## config.mk

```make
export PLATFORM = asap7
export DESIGN_NAME = pipe_ctrl
export DESIGN_NICKNAME = d
export VERILOG_FILES = /design/src/rtl/pipe_pkg.sv /design/src/rtl/md_busy_timer.sv /design/src/rtl/pipe_ctrl.sv
export SDC_FILE = /design/constraint.sdc
export NUM_CORES = 1
export LEC_CHECK = 0
export BUFFER_PORTS_ARGS = -buffer_cell BUFx2_ASAP7_75t_R
export CAP_MARGIN = 20
export CORE_AREA = 1 1 5.1 5.3
export CORNER = TC
export DETAILED_ROUTE_END_ITERATION = 16
export DIE_AREA = 0 0 6.1 6.3
export GPL_ROUTABILITY_DRIVEN = 0
export PLACE_DENSITY = 0.62
export SYNTH_ARGS = -nofsm -noshare
export SYNTH_HDL_FRONTEND = slang
export SYNTH_SLANG_ARGS = --single-unit
```

## constraint.sdc

```tcl
# times in ps, capacitances in fF
create_clock -name clk -period 148 [get_ports clk]
set_input_delay 0 -clock clk [delete_from_list [all_inputs] [get_ports clk]]
set_output_delay 0 -clock clk [all_outputs]
set_load 3 [all_outputs]
```

## src/rtl/pipe_pkg.sv

```systemverilog
// pipe_pkg: shared MD op, PC select encodings and exception vector for the pipeline
package pipe_pkg;
  typedef enum logic [1:0] {MD_NONE = 2'd0, MD_MULT = 2'd1, MD_DIV = 2'd2} md_op_t;
  typedef enum logic [1:0] {PC_NEXT = 2'd0, PC_EXC = 2'd1, PC_EPC = 2'd2} pc_sel_t;
  localparam logic [31:0] EXC_VECTOR = 32'h00004180;
endpackage

```

## src/rtl/md_busy_timer.sv

```systemverilog
// md_busy_timer: loadable multiply/divide occupancy down-counter
module md_busy_timer import pipe_pkg::*; #(
  parameter int MULT_CYCLES = 5,
  parameter int DIV_CYCLES = 10,
  localparam int W = $clog2(DIV_CYCLES + 1)
) (
  input  logic       clk,
  input  logic       reset,
  input  logic [1:0] start,
  output logic       busy
);
  logic [W-1:0] md_cnt;
  assign busy = md_cnt != '0;
  always_ff @(posedge clk)
    if (!reset) md_cnt <= '0;
    else md_cnt <= start == MD_MULT ? W'(MULT_CYCLES) :
                   start == MD_DIV  ? W'(DIV_CYCLES)  : md_cnt - W'(busy);
endmodule

```

## src/rtl/pipe_ctrl.sv

```systemverilog
// pipe_ctrl: pipeline stall/flush sequencer; `PIPE_CTRL_STALL_CNT_EN adds a saturating stall counter
module pipe_ctrl import pipe_pkg::*; #(
  parameter int MULT_CYCLES = 5,
  parameter int DIV_CYCLES = 10
) (
  input  logic        clk,
  input  logic        reset,
  input  logic        d_data_stall,
  input  logic        d_is_md,
  input  logic [1:0]  e_md_start,
  input  logic        d_eret,
  input  logic        exc_req,
  output logic        pc_en,
  output logic [1:0]  pc_sel,
  output logic        fd_halt,
  output logic        fd_clr,
  output logic        de_clr,
  output logic        stage_req,
`ifdef PIPE_CTRL_STALL_CNT_EN
  output logic        md_busy,
  output logic [31:0] stall_cnt
`else
  output logic        md_busy
`endif
);
  logic stall;
  logic [1:0] md_start_eff;
  // a start flushed by an exception never reaches the MD unit
  assign md_start_eff = exc_req ? 2'(MD_NONE) : e_md_start;
  md_busy_timer #(.MULT_CYCLES(MULT_CYCLES), .DIV_CYCLES(DIV_CYCLES)) u_timer (
    .clk(clk),
    .reset(reset),
    .start(md_start_eff),
    .busy(md_busy)
  );
  always_comb begin
    stall = d_data_stall | (d_is_md & (md_busy | e_md_start != MD_NONE));
    stage_req = exc_req;
    pc_en = exc_req | ~stall;
    pc_sel = exc_req ? 2'(PC_EXC) : (!stall && d_eret) ? 2'(PC_EPC) : 2'(PC_NEXT);
    fd_halt = ~exc_req & stall;
    de_clr = ~exc_req & stall;
    fd_clr = ~exc_req & ~stall & d_eret;
  end
`ifdef PIPE_CTRL_STALL_CNT_EN
  always_ff @(posedge clk)
    if (!reset) stall_cnt <= '0;
    else stall_cnt <= stall_cnt + 32'(stall & ~exc_req & ~&stall_cnt);
`endif
endmodule

```

======== Yosys cells after proc, flatten, opt, wreduce, memory -nomap -nowiden ========
Index checks and enable logic that the tools add are counted.
word-level totals
  register bits ........................... 4
  logic and storage cells ................. 25
  bits of input ports ..................... 8
cells by class
  reductions and logical operators ........ 5
  muxes and demuxes ....................... 5
  $add $sub $neg .......................... 1
  bitwise gates (word level) .............. 10
  equality and inequality tests ........... 2
operator list
  kind                                                 count
  2-to-1 mux 2 bit                                     3
  AND 1 bit                                            4
  2-to-1 mux 4 bit                                     1
  nonzero test 4 bit                                   1
  subtractor 4 x 1 -> 4 bit                            1
  2-to-1 mux 3 bit                                     1
  inverter 1 bit                                       3
  OR 1 bit                                             3
  equality test 2 x 1 -> 1 bit, second input constant  1
  equality test 2 bit, second input constant           1
  nonzero test 2 bit                                   1
  OR reduction 2 bit                                   1
  logical AND 1 bit                                    1
  logical NOT 1 bit                                    1

======== Depth between registers and ports, before layout ========
Gate-level depths: netlist of the first run.
  depth in word-level cells ............... 8
  depth in mapped cells ................... 5
  gate-level depth less buffers ........... 4

======== Cells and area by module ========
From an unflattened synthesis of the first run, not the netlist that was laid out.
second synthesis, totals
  cell total of the unflattened synthesis .. 36
  area total of the unflattened synthesis .. 4.389 um^2
by module, submodules not included
  module         sequential area each (um^2)  cells each  area an instance (um^2)  instances
  md_busy_timer  1.166                        23          3.208                    1
  pipe_ctrl      0.000                        13          1.181                    1

======== Least setup slack after synthesis of the first run ========
No wires, ideal clock.
  path type ............................... reg2out
  start ................................... register u_timer.md_cnt[1]
  end ..................................... output pc_sel[1]
  path slack .............................. -43.3 ps
  stages on the path, launching flop included .. 6
  arrival time ............................ 191.3 ps
  path buffers ............................ 1
  data required time ...................... 148.0 ps
  cells stage by stage .................... DFFHQNx1 -> AND2x4 -> NAND3x2 -> OAI22x1 -> AND3x2 -> BUFx2
between the ends
  longest elaborated chain between the ends .. 8
RTL lines
  item                           RTL line             RTL
  start: declaration             md_busy_timer.sv:12  logic [W-1:0] md_cnt;
  start signal: assignment       md_busy_timer.sv:16  else md_cnt <= start == MD_MULT ? W'(MULT_CYCLES) :
  nonzero test 4 bit             md_busy_timer.sv:13  assign busy = md_cnt != '0;
  net md_busy                    pipe_ctrl.sv:23      output logic md_busy
  OR 1 bit                       pipe_ctrl.sv:37      stall = d_data_stall | (d_is_md & (md_busy | e_md_start != MD_NONE));
  AND 1 bit                      pipe_ctrl.sv:37
  OR 1 bit                       pipe_ctrl.sv:37
  logical NOT 1 bit              pipe_ctrl.sv:40      pc_sel = exc_req ? 2'(PC_EXC) : (!stall && d_eret) ? 2'(PC_EPC) : 2'(PC_NEXT);
  logical AND 1 bit              pipe_ctrl.sv:40
  2-to-1 mux 2 bit (2 in a row)  pipe_ctrl.sv:40
  end: declaration               pipe_ctrl.sv:14      output logic [1:0] pc_sel,
The timed path passes the listed nets, and every way through them passes these cells.

======== Worst setup path after layout of the first run ========
  start ................................... register u_timer.md_cnt[1]
  end ..................................... output fd_clr
between the ends
  longest elaborated chain between the ends .. 7
RTL lines
  item                    RTL line             RTL
  nonzero test 4 bit      md_busy_timer.sv:13
  OR 1 bit                pipe_ctrl.sv:37
  AND 1 bit               pipe_ctrl.sv:37
  OR 1 bit                pipe_ctrl.sv:37
  inverter 1 bit          pipe_ctrl.sv:43      fd_clr = ~exc_req & ~stall & d_eret;
  AND 1 bit (2 in a row)  pipe_ctrl.sv:43
  end: declaration        pipe_ctrl.sv:16      output logic fd_clr,
No other way between the ends.

==> impl_metrics.yaml, run 1 <==
final_layout:
  nNetsFinal: 70
  fin_area_um2: 7.36
  largest_reg_flops: 4
  top_register: "u_timer.md_cnt"
  top_regs: "u_timer.md_cnt: 4 flops"
  layout_commonest_cell: "BUFx2"
  final_util_pct: 44.9
  final_cells: 91
  drive_above_1_share_pct: 63.9
  final_cell_mix: "BUFx2, BUFx3, INVx1"
  syn2layout_area_growth_pct: 77.8
  diodes: 0
route:
  remaining_drc_errors: 0
  wl_per_cell_um: 1.04
  drt-initial-drc-count: 3
  num_vias: 391
  drt.antenna.violating_nets: 0
  drt-pass1-iter-count: 3
  viasPerCell: 4.30
  drt_wl_total_um: 95
power_and_ir_drop:
  power.static_leakage_nw: 7.10
  p_per_area_mw_per_mm2: 18300
  power_w: 0.000135
  ir_drop_uv: 3650
critical_path:
  r2r-end: "u_timer.md_cnt[2]"
  crit_type: "flop to output port"
  crit_arrival_ps: 206
  path_cells: "AND2x4 > NAND3x2 > OAI22x1 > AND3x4 > BUFx6f"
  reg2reg_depth: 6
  crit_path_end_kind: "output port"
  slowest_stage: "DFFHQNx1"
  max_stage_delay_ps: 55
  startpoint_type: "flop"
  rrSetupSlack_ps: -51
  cp_max_fo: 3
  worstPathRequired_ps: 148
  r2r_start: "u_timer.md_cnt[1]"
global_route:
  grtUsageTotal_pct: 3.35
  grt_remaining_overflow: 0
  grt_pass1_vias: 405
  grt_max_degree: 8
  grt_pass1_wl_um: 156
min_path:
  min-delay-start: "reset"
  min_to: "u_timer.md_cnt[0]"
  holdCritPathClass: "input port to flop"
  holdPathStages: 3
logic_synthesis:
  yosysWarnings: 1
  syn_nets: 44
  synth_cell_type_count: 17
  ys_ff_latch: 4
  syn_inst: 36
  syn_area_per_cell_um2: 0.115
  synth-seq-area-share_pct: 28.2
  syn-cell-area_um2: 4.14
clock_tree:
  clock_latency_ps: 35
  cts_tree: "done"
  clockBufferDepth: 2
  clock_sinks: 4
  cts_made_buffers: 3
  root_buffer: "BUFx2"
  h-tree-depth: 1
  clk_pin_slew_ps: 12
die:
  die-height_um: 6.30
  core_area_um2: 16.4
  die_area_um2: 38.4
  start_util_pct: 25.2
  ios: 16
  rows: 15
  fp.dieW_um: 6.10
sta:
  maxClockFrequency_mhz: 4870
  min_period_ps: 206
  slew_headroom_pct: 86.2
  setup_viol: 10
  setup_ws_ps: -57.5
  finClkSkew_ps: 2.03
  grt_setup_unrepaired: "true"
  finalCritPeriodShare_pct: 139
  hold_violations: 0
  tightestPinTransition_ps: 44.1
  maxSlewViolCount: 0
placement:
  hpwl_um: 71.6
  place_inst: 80
  placed_cell_area_um2: 6.20
  io_buffers: 15
outcome:
  status: "finished, violations left"
  violations: "negative setup slack"
flow_run:
  max-cap-violations: 0
-- cells by family (layout without fill, tap and decap cells) --
group	count (synthesis)	count (layout)	share of synthesized area, %
AO/OA/AOI/OAI	8	8	21.5
buffers and inverters	10	35	13.7
AND/OR/NAND/NOR	14	14	36.6
flip-flops	4	4	28.2
-- worst max-delay path by stage --
stage	startpoint	to	slack, ps	depth (start not counted)
2_1_floorplan	u_timer.md_cnt[0]	fd_halt	-36	5
3_3_place_gp	u_timer.md_cnt[1]	pc_sel[1]	-32	5
3_5_place_dp	u_timer.md_cnt[1]	fd_clr	-32	5
4_1_cts	u_timer.md_cnt[1]	fd_clr	-67	5
5_1_grt	u_timer.md_cnt[1]	fd_clr	-62	5
6_report	u_timer.md_cnt[1]	fd_clr	-58	5
-- metal layers --
layer  vias to the layer above  routed length, um  part of all wire (%)  global-route usage (%)
M6                           0                  0                     0                       0
M2                         191                 33                    35                    5.64
M5                           0                  4                   4.2                    2.50
M7                           -                  0                     0                       0
M4                           7                 16                    17                    3.33
M3                          25                 40                    42                    5.45
M1                         168                  -                     -                       -
-- what timing repair did --
item                                    in CTS  in global routing
hold buffers                                 1                  0
cloned                                       0                  0
hold endpoints to repair                     2                  0
pin swaps                                    6                  4
gates resized for setup                     10                  1
setup buffers                                3                  3
endpoints found under the setup margin      10                 10
-- final cells by class --
type / instances / area, um2
clock buffer: 4 / 0.292
fill: 105 / 9.04
inverter: 6 / 0.277
multi-input combinational: 22 / 2.51
sequential: 4 / 1.18
tap: 30 / 0.875
timing repair buffer: 25 / 2.23
-- synthesized netlist by cell type --
| master | count | area [um2] |
|---|---|---|
| AND3x2 | 1 | 0.102 |
| NAND3x2 | 1 | 0.292 |
| AND2x4 | 1 | 0.146 |
| AOI21x1 | 1 | 0.117 |
| INVx1 | 5 | 0.219 |
| AO21x1 | 2 | 0.175 |
| OR2x2 | 1 | 0.0875 |
| AO21x2 | 1 | 0.102 |
| OAI22x1 | 1 | 0.146 |
| AND3x1 | 3 | 0.262 |
| AND4x1 | 1 | 0.102 |
| DFFHQNx1 | 4 | 1.17 |
| INVx2 | 1 | 0.0583 |
| BUFx2 | 4 | 0.292 |
| NOR2x1 | 3 | 0.262 |
| OR3x1 | 3 | 0.262 |
| OA211x2 | 3 | 0.350 |
-- through the flow --
step	hold WS, ps	setup WS, ps	TNS, ps
3_5_place_dp	31.9	-32.2	-225
6_report	12.6	-57.5	-450
4_1_cts	12.6	-66.8	-469
3_3_place_gp	31.7	-32.2	-226
5_1_grt	12.7	-62.1	-493
2_1_floorplan	7.59	-35.8	-165
-- power breakdown --
| group | total (W) | internal (W) | leakage [nW] | switching [W] |
|---|---|---|---|---|
| Sequential | 0.0000387 | 0.0000362 | 0.947 | 0.00000247 |
| Combinational | 0.0000541 | 0.0000302 | 5.89 | 0.0000239 |
| Clock | 0.0000418 | 0.0000269 | 0.273 | 0.0000148 |
-- critical path, delay by kind of cell (launching register included) --
family	cells	cell delay, ps
buffers and inverters	1	18
AND/OR/NAND/NOR	3	74
AO/OA/AOI/OAI	1	21
flip-flops	1	55
Note: power is estimated with default switching activity, not from simulation.
==> run 2, diff against run 1 <==
--- a/config.mk
+++ b/config.mk
@@ -12,7 +12,7 @@
 export DETAILED_ROUTE_END_ITERATION = 16
 export DIE_AREA = 0 0 6.1 6.3
 export GPL_ROUTABILITY_DRIVEN = 0
-export PLACE_DENSITY = 0.62
+export PLACE_DENSITY = 0.6
 export SYNTH_ARGS = -nofsm -noshare
 export SYNTH_HDL_FRONTEND = slang
 export SYNTH_SLANG_ARGS = --single-unit
==> constraint.sdc (replaced) <==
# times in ps, capacitances in fF
create_clock -name clk -period 190 [get_ports clk]
set_input_delay 0 -clock clk [delete_from_list [all_inputs] [get_ports clk]]
set_output_delay 0 -clock clk [all_outputs]
set_load 3 [all_outputs]
==> run 2 against run 1 <==
Effect of this change:
- the run still ends with negative setup slack unresolved
- flip-flop and latch count stayed put
- clock power decreased by 39%
- combinational power down 31%
- register-to-register slack improved by 58 ps
- wire length down 7.4%
- utilization shrank 2.2 points
- hold slack got worse by 0.19 ps
- power decreased by 31%
- first-iteration DRC count is 100% lower
- worst setup slack better by 44 ps
- global-route usage shrank 0.35 points
- non-clock buffer count down 3
- critical endpoint is now pc_sel[1]
==> impl_metrics.yaml, run 2 (same netlist as run 1, synthesis figures left out) <==
outcome:
  status: "finished, violations left"
  violations: "negative setup slack"
final_layout:
  layout_commonest_cell: "BUFx2"
  fin_area_um2: 7.00
  nNetsFinal: 67
  largest_reg_flops: 4
  diodes: 0
  top_register: "u_timer.md_cnt"
  syn2layout_area_growth_pct: 69.0
  final_cell_mix: "BUFx2, BUFx3, INVx1"
  final_cells: 87
  drive_above_1_share_pct: 61.4
  top_regs: "u_timer.md_cnt: 4 flops"
clock_tree:
  clk_pin_slew_ps: 9
  clock_latency_ps: 34
  clock_sinks: 4
  clockBufferDepth: 2
  cts_tree: "done"
  cts_made_buffers: 3
  h-tree-depth: 1
  root_buffer: "BUFx2"
global_route:
  grtUsageTotal_pct: 3.00
  grt_max_degree: 8
  grt_remaining_overflow: 0
  grt_pass1_vias: 358
  grt_pass1_wl_um: 139
flow_run:
  max-cap-violations: 0
sta:
  grt_setup_unrepaired: "true"
  slew_headroom_pct: 83.3
  hold_violations: 0
  finalSetupTns_ps: -50.8
  finClkSkew_ps: 1.06
  setup_ws_ps: -13.8
  setup_viol: 5
  min_period_ps: 204
  maxSlewViolCount: 0
  tightestPinTransition_ps: 53.3
  finalCritPeriodShare_pct: 107
  maxClockFrequency_mhz: 4910
route:
  remaining_drc_errors: 0
  viasPerCell: 4.66
  m4_length_um: 20
  wl_m2_um: 29
  drt-pass1-iter-count: 1
  m3_length_um: 34
  num_vias: 405
  drt-initial-drc-count: 0
  wl_per_cell_um: 1.01
  drt.antenna.violating_nets: 0
  drt_wl_total_um: 88
critical_path:
  startpoint_type: "flop"
  crit_arrival_ps: 204
  cp_max_fo: 3
  crit_path_end_kind: "output port"
  worstPathRequired_ps: 190
  crit_type: "flop to output port"
  rrSetupSlack_ps: 6
die:
  ios: 16
  start_util_pct: 25.2
  core_area_um2: 16.4
  fp.dieW_um: 6.10
  die_area_um2: 38.4
  rows: 15
  die-height_um: 6.30
power_and_ir_drop:
  p_per_area_mw_per_mm2: 13300
  power.static_leakage_nw: 6.57
  ir_drop_uv: 2600
  clkPwrFrac_pct: 27.4
  p_sw_w: 0.0000291
  switching_share_pct: 31.2
  intPower_w: 0.0000641
  pwr-share-seq_pct: 32.5
  comb_power_share_pct: 40.0
min_path:
  holdCritPathClass: "input port to flop"
placement:
  io_buffers: 15
  hpwl_um: 71.7
  place_inst: 77
  placed_cell_area_um2: 5.92
[run 2: changes by cell type in the layout (fill, tap and decap cells not counted), sizes merged]
| cell | delta |
|---|---|
| BUF | -4 |
[run 2: stage by stage]
stage	util, %	hold WS (ps)	power (W)	setup slack [ps]
floorplan	-	8.20	0.0000528	1.88
global placement	36.1	32.3	0.0000609	7.38
detailed placement	36.1	32.6	0.0000609	6.99
CTS	39.9	12.7	0.0000905	-24.0
global route	42.7	11.9	0.0000972	-20.2
finish	42.7	12.4	0.0000932	-13.8
[run 2: critical path: stages, from the launching register on]
cell	delay (ps)
DFFHQNx1	55
AND2x4	29
NAND3x2	13
OAI22x1	20
AND3x4	32
BUFx6f	18
[run 2: final cells by class]
| type | count | area (um2) |
|---|---|---|
| fill | 103 | 9.40 |
| sequential | 4 | 1.18 |
| timing repair buffer | 22 | 1.94 |
| inverter | 6 | 0.277 |
| multi-input combinational | 22 | 2.51 |
| tap | 30 | 0.875 |
| clock buffer | 3 | 0.219 |
[run 2: layer usage]
metal	vias up	share of wire, %	track usage (%)
M1	162	-	-
M2	212	33	4.91
M3	25	39	4.23
M4	6	23	4.24
M5	0	3.4	2.07
M6	0	0	0
M7	-	0	0
[run 2: timing repair]
item                                   CTS  global route
pin swaps                                3             3
setup endpoints to repair                5             6
setup buffers                            1             5
endpoints found under the hold margin    2             0
hold buffers                             1             0
resized for setup                       10             1
[run 2: path summary, 6_finish.rpt]
check / start / end / cells after the start
min: reset / u_timer.md_cnt[0] / 3
max reg2reg: u_timer.md_cnt[0] / u_timer.md_cnt[2] / 5
max: u_timer.md_cnt[0] / pc_sel[1] / 5
min reg2reg: u_timer.md_cnt[0] / u_timer.md_cnt[0] / 3
[run 2: power groups by stage]
stage          Clock [W]  Sequential [W]  Combinational (W)
4_1_cts        0.0000260       0.0000310          0.0000335
5_1_grt        0.0000282       0.0000304          0.0000386
3_3_place_gp           0       0.0000315          0.0000294
3_5_place_dp           0       0.0000316          0.0000294
2_1_floorplan          0       0.0000312          0.0000216
6_report       0.0000256       0.0000303          0.0000373
==> run 3, diff against run 2 <==
--- a/config.mk
+++ b/config.mk
@@ -7,12 +7,15 @@
 export LEC_CHECK = 0
 export BUFFER_PORTS_ARGS = -buffer_cell BUFx2_ASAP7_75t_R
 export CAP_MARGIN = 20
+export CELL_PAD_IN_SITES_DETAIL_PLACEMENT = 1
+export CELL_PAD_IN_SITES_GLOBAL_PLACEMENT = 1
 export CORE_AREA = 1 1 5.1 5.3
 export CORNER = TC
+export CTS_CLUSTER_SIZE = 10
 export DETAILED_ROUTE_END_ITERATION = 16
 export DIE_AREA = 0 0 6.1 6.3
 export GPL_ROUTABILITY_DRIVEN = 0
-export PLACE_DENSITY = 0.6
+export PLACE_DENSITY = 0.76
 export SYNTH_ARGS = -nofsm -noshare
 export SYNTH_HDL_FRONTEND = slang
 export SYNTH_SLANG_ARGS = --single-unit
==> constraint.sdc (replaced) <==
# times in ps, capacitances in fF
create_clock -name clk -period 170 [get_ports clk]
set_input_delay 0 -clock clk [delete_from_list [all_inputs] [get_ports clk]]
set_output_delay 0 -clock clk [all_outputs]
set_load 3 [all_outputs]
==> run 3 against run 2 <==
Effect of this change:
- the flow still finishes with violations (negative setup slack)
- register-to-register slack lost 32 ps
- sequential power increased by 11%
- first-iteration DRC count increased by 4
- hold slack got worse by 0.93 ps
- clock power grew 38%
- utilization up 2.4 points
- critical path depth unchanged
- wire length grew 19%
- sequential share of layout area down 0.90 points
- power rose by 25%
==> impl_metrics.yaml, run 3 (same netlist as run 1, synthesis figures left out) <==
flow_run:
  max-cap-violations: 0
critical_path:
  crit_path_end_kind: "output port"
  startpoint_type: "flop"
  worstPathRequired_ps: 170
  crit_type: "flop to output port"
  cp_max_fo: 3
  crit_arrival_ps: 204
placement:
  io_buffers: 15
  hpwl_um: 87.7
global_route:
  grt_remaining_overflow: 0
  grt_pass1_wl_um: 173
  m2_usage_pct: 6.03
  grt_pass1_vias: 459
  gr-usage-m4_pct: 2.75
  grt_max_degree: 8
  grt-busiest-layer: "M3"
  use_m3_pct: 7.16
  grtUsageTotal_pct: 3.86
sta:
  maxSlewViolCount: 0
  finalSetupTns_ps: -210
  finalCritPeriodShare_pct: 120
  hold_violations: 0
  slew_headroom_pct: 87.0
  grt_setup_unrepaired: "true"
  tightestPinTransition_ps: 41.7
  setup_ws_ps: -33.8
  setup_viol: 9
  finClkSkew_ps: 2.26
  maxClockFrequency_mhz: 4910
  min_period_ps: 204
die:
  start_util_pct: 25.2
  rows: 15
  ios: 16
  die-height_um: 6.30
  fp.dieW_um: 6.10
  die_area_um2: 38.4
  core_area_um2: 16.4
clock_tree:
  clk_pin_slew_ps: 11
  clock_latency_ps: 35
  clockBufferDepth: 2
  cts_tree: "done"
  clock_sinks: 4
  root_buffer: "BUFx2"
  cts_made_buffers: 3
  h-tree-depth: 1
min_path:
  holdCritPathClass: "input port to flop"
final_layout:
  largest_reg_flops: 4
  diodes: 0
  syn2layout_area_growth_pct: 78.5
  top_register: "u_timer.md_cnt"
  final_cell_mix: "BUFx2, BUFx3, INVx1, BUFx6f"
  drive_above_1_share_pct: 63.9
  layout_commonest_cell: "BUFx2"
  top_regs: "u_timer.md_cnt: 4 flops"
  fillers: 118
  final_util_pct: 45.1
  nNetsFinal: 70
route:
  drt_wl_total_um: 105
  wl_per_cell_um: 1.15
  drt-initial-drc-count: 4
  drt.antenna.violating_nets: 0
  num_vias: 398
  drt-pass1-iter-count: 2
  remaining_drc_errors: 0
  viasPerCell: 4.37
power_and_ir_drop:
  p_per_area_mw_per_mm2: 15800
  ir_drop_uv: 3710
  power.static_leakage_nw: 7.21
outcome:
  violations: "negative setup slack"
  status: "finished, violations left"
run 3: cell types whose count changed in the layout (fill, tap and decap cells not counted), sizes merged:
cell  delta
BUF      +4
run 3: where the power goes:
part           total [W]  switching, W  leakage, nW  internal (W)
clock          0.0000353     0.0000119        0.273     0.0000234
combinational  0.0000476     0.0000210         6.00     0.0000266
sequential     0.0000336    0.00000203        0.947     0.0000316
run 3: path summary, 6_finish.rpt:
kind                                         from  slack [ps]                 to  cells after the start
worst max-delay path            u_timer.md_cnt[0]         -34          pc_sel[1]                      5
worst min-delay path                        reset          11  u_timer.md_cnt[0]                      3
worst max register to register  u_timer.md_cnt[1]         -26  u_timer.md_cnt[2]                      6
worst min register to register  u_timer.md_cnt[0]          93  u_timer.md_cnt[0]                      3
run 3: metrics by stage:
step | std cells | hold WS (ps) | setup WS, ps | power, W | cell area [um2]
after floorplan | 36 | 7.59 | -14.0 | 0.0000594 | 4.29
after global placement | 82 | 32.0 | -0.700 | 0.0000730 | 6.37
after detailed placement | 82 | 32.2 | -2.85 | 0.0000735 | 6.37
after CTS | 90 | 10.9 | -37.1 | 0.000114 | 7.25
after global routing | 91 | 11.7 | -41.0 | 0.000121 | 7.39
final | 91 | 11.5 | -33.8 | 0.000117 | 7.39
run 3: critical path: stages, from the launching register on:
cell      delay (ps)
DFFHQNx1          55
AND2x4            26
NAND3x2           10
OAI22x1           23
AND3x4            34
BUFx6f            18
run 3: metal layers:
layer  up-vias  wire [um]
M1         169          -
M2         203         32
M3          19         51
M4           7         14
M5           0          7
M6           0          0
M7           -          0
run 3: layout make-up:
type	count	area (um2)	area share [%]
multi-input cells	22	2.51	33.9
repair buffers	25	2.26	30.6
flip-flops and latches	4	1.18	16.0
well taps	30	0.875	11.8
clock buffers	4	0.292	3.94
inverters	6	0.277	3.75
run 3: timing repair:
item                                    CTS  global route
setup buffers                             4             1
resized for setup                        10             2
hold buffers                              1             0
endpoints found under the setup margin    6             9
hold endpoints to repair                  2             0
pin swaps                                 7             5
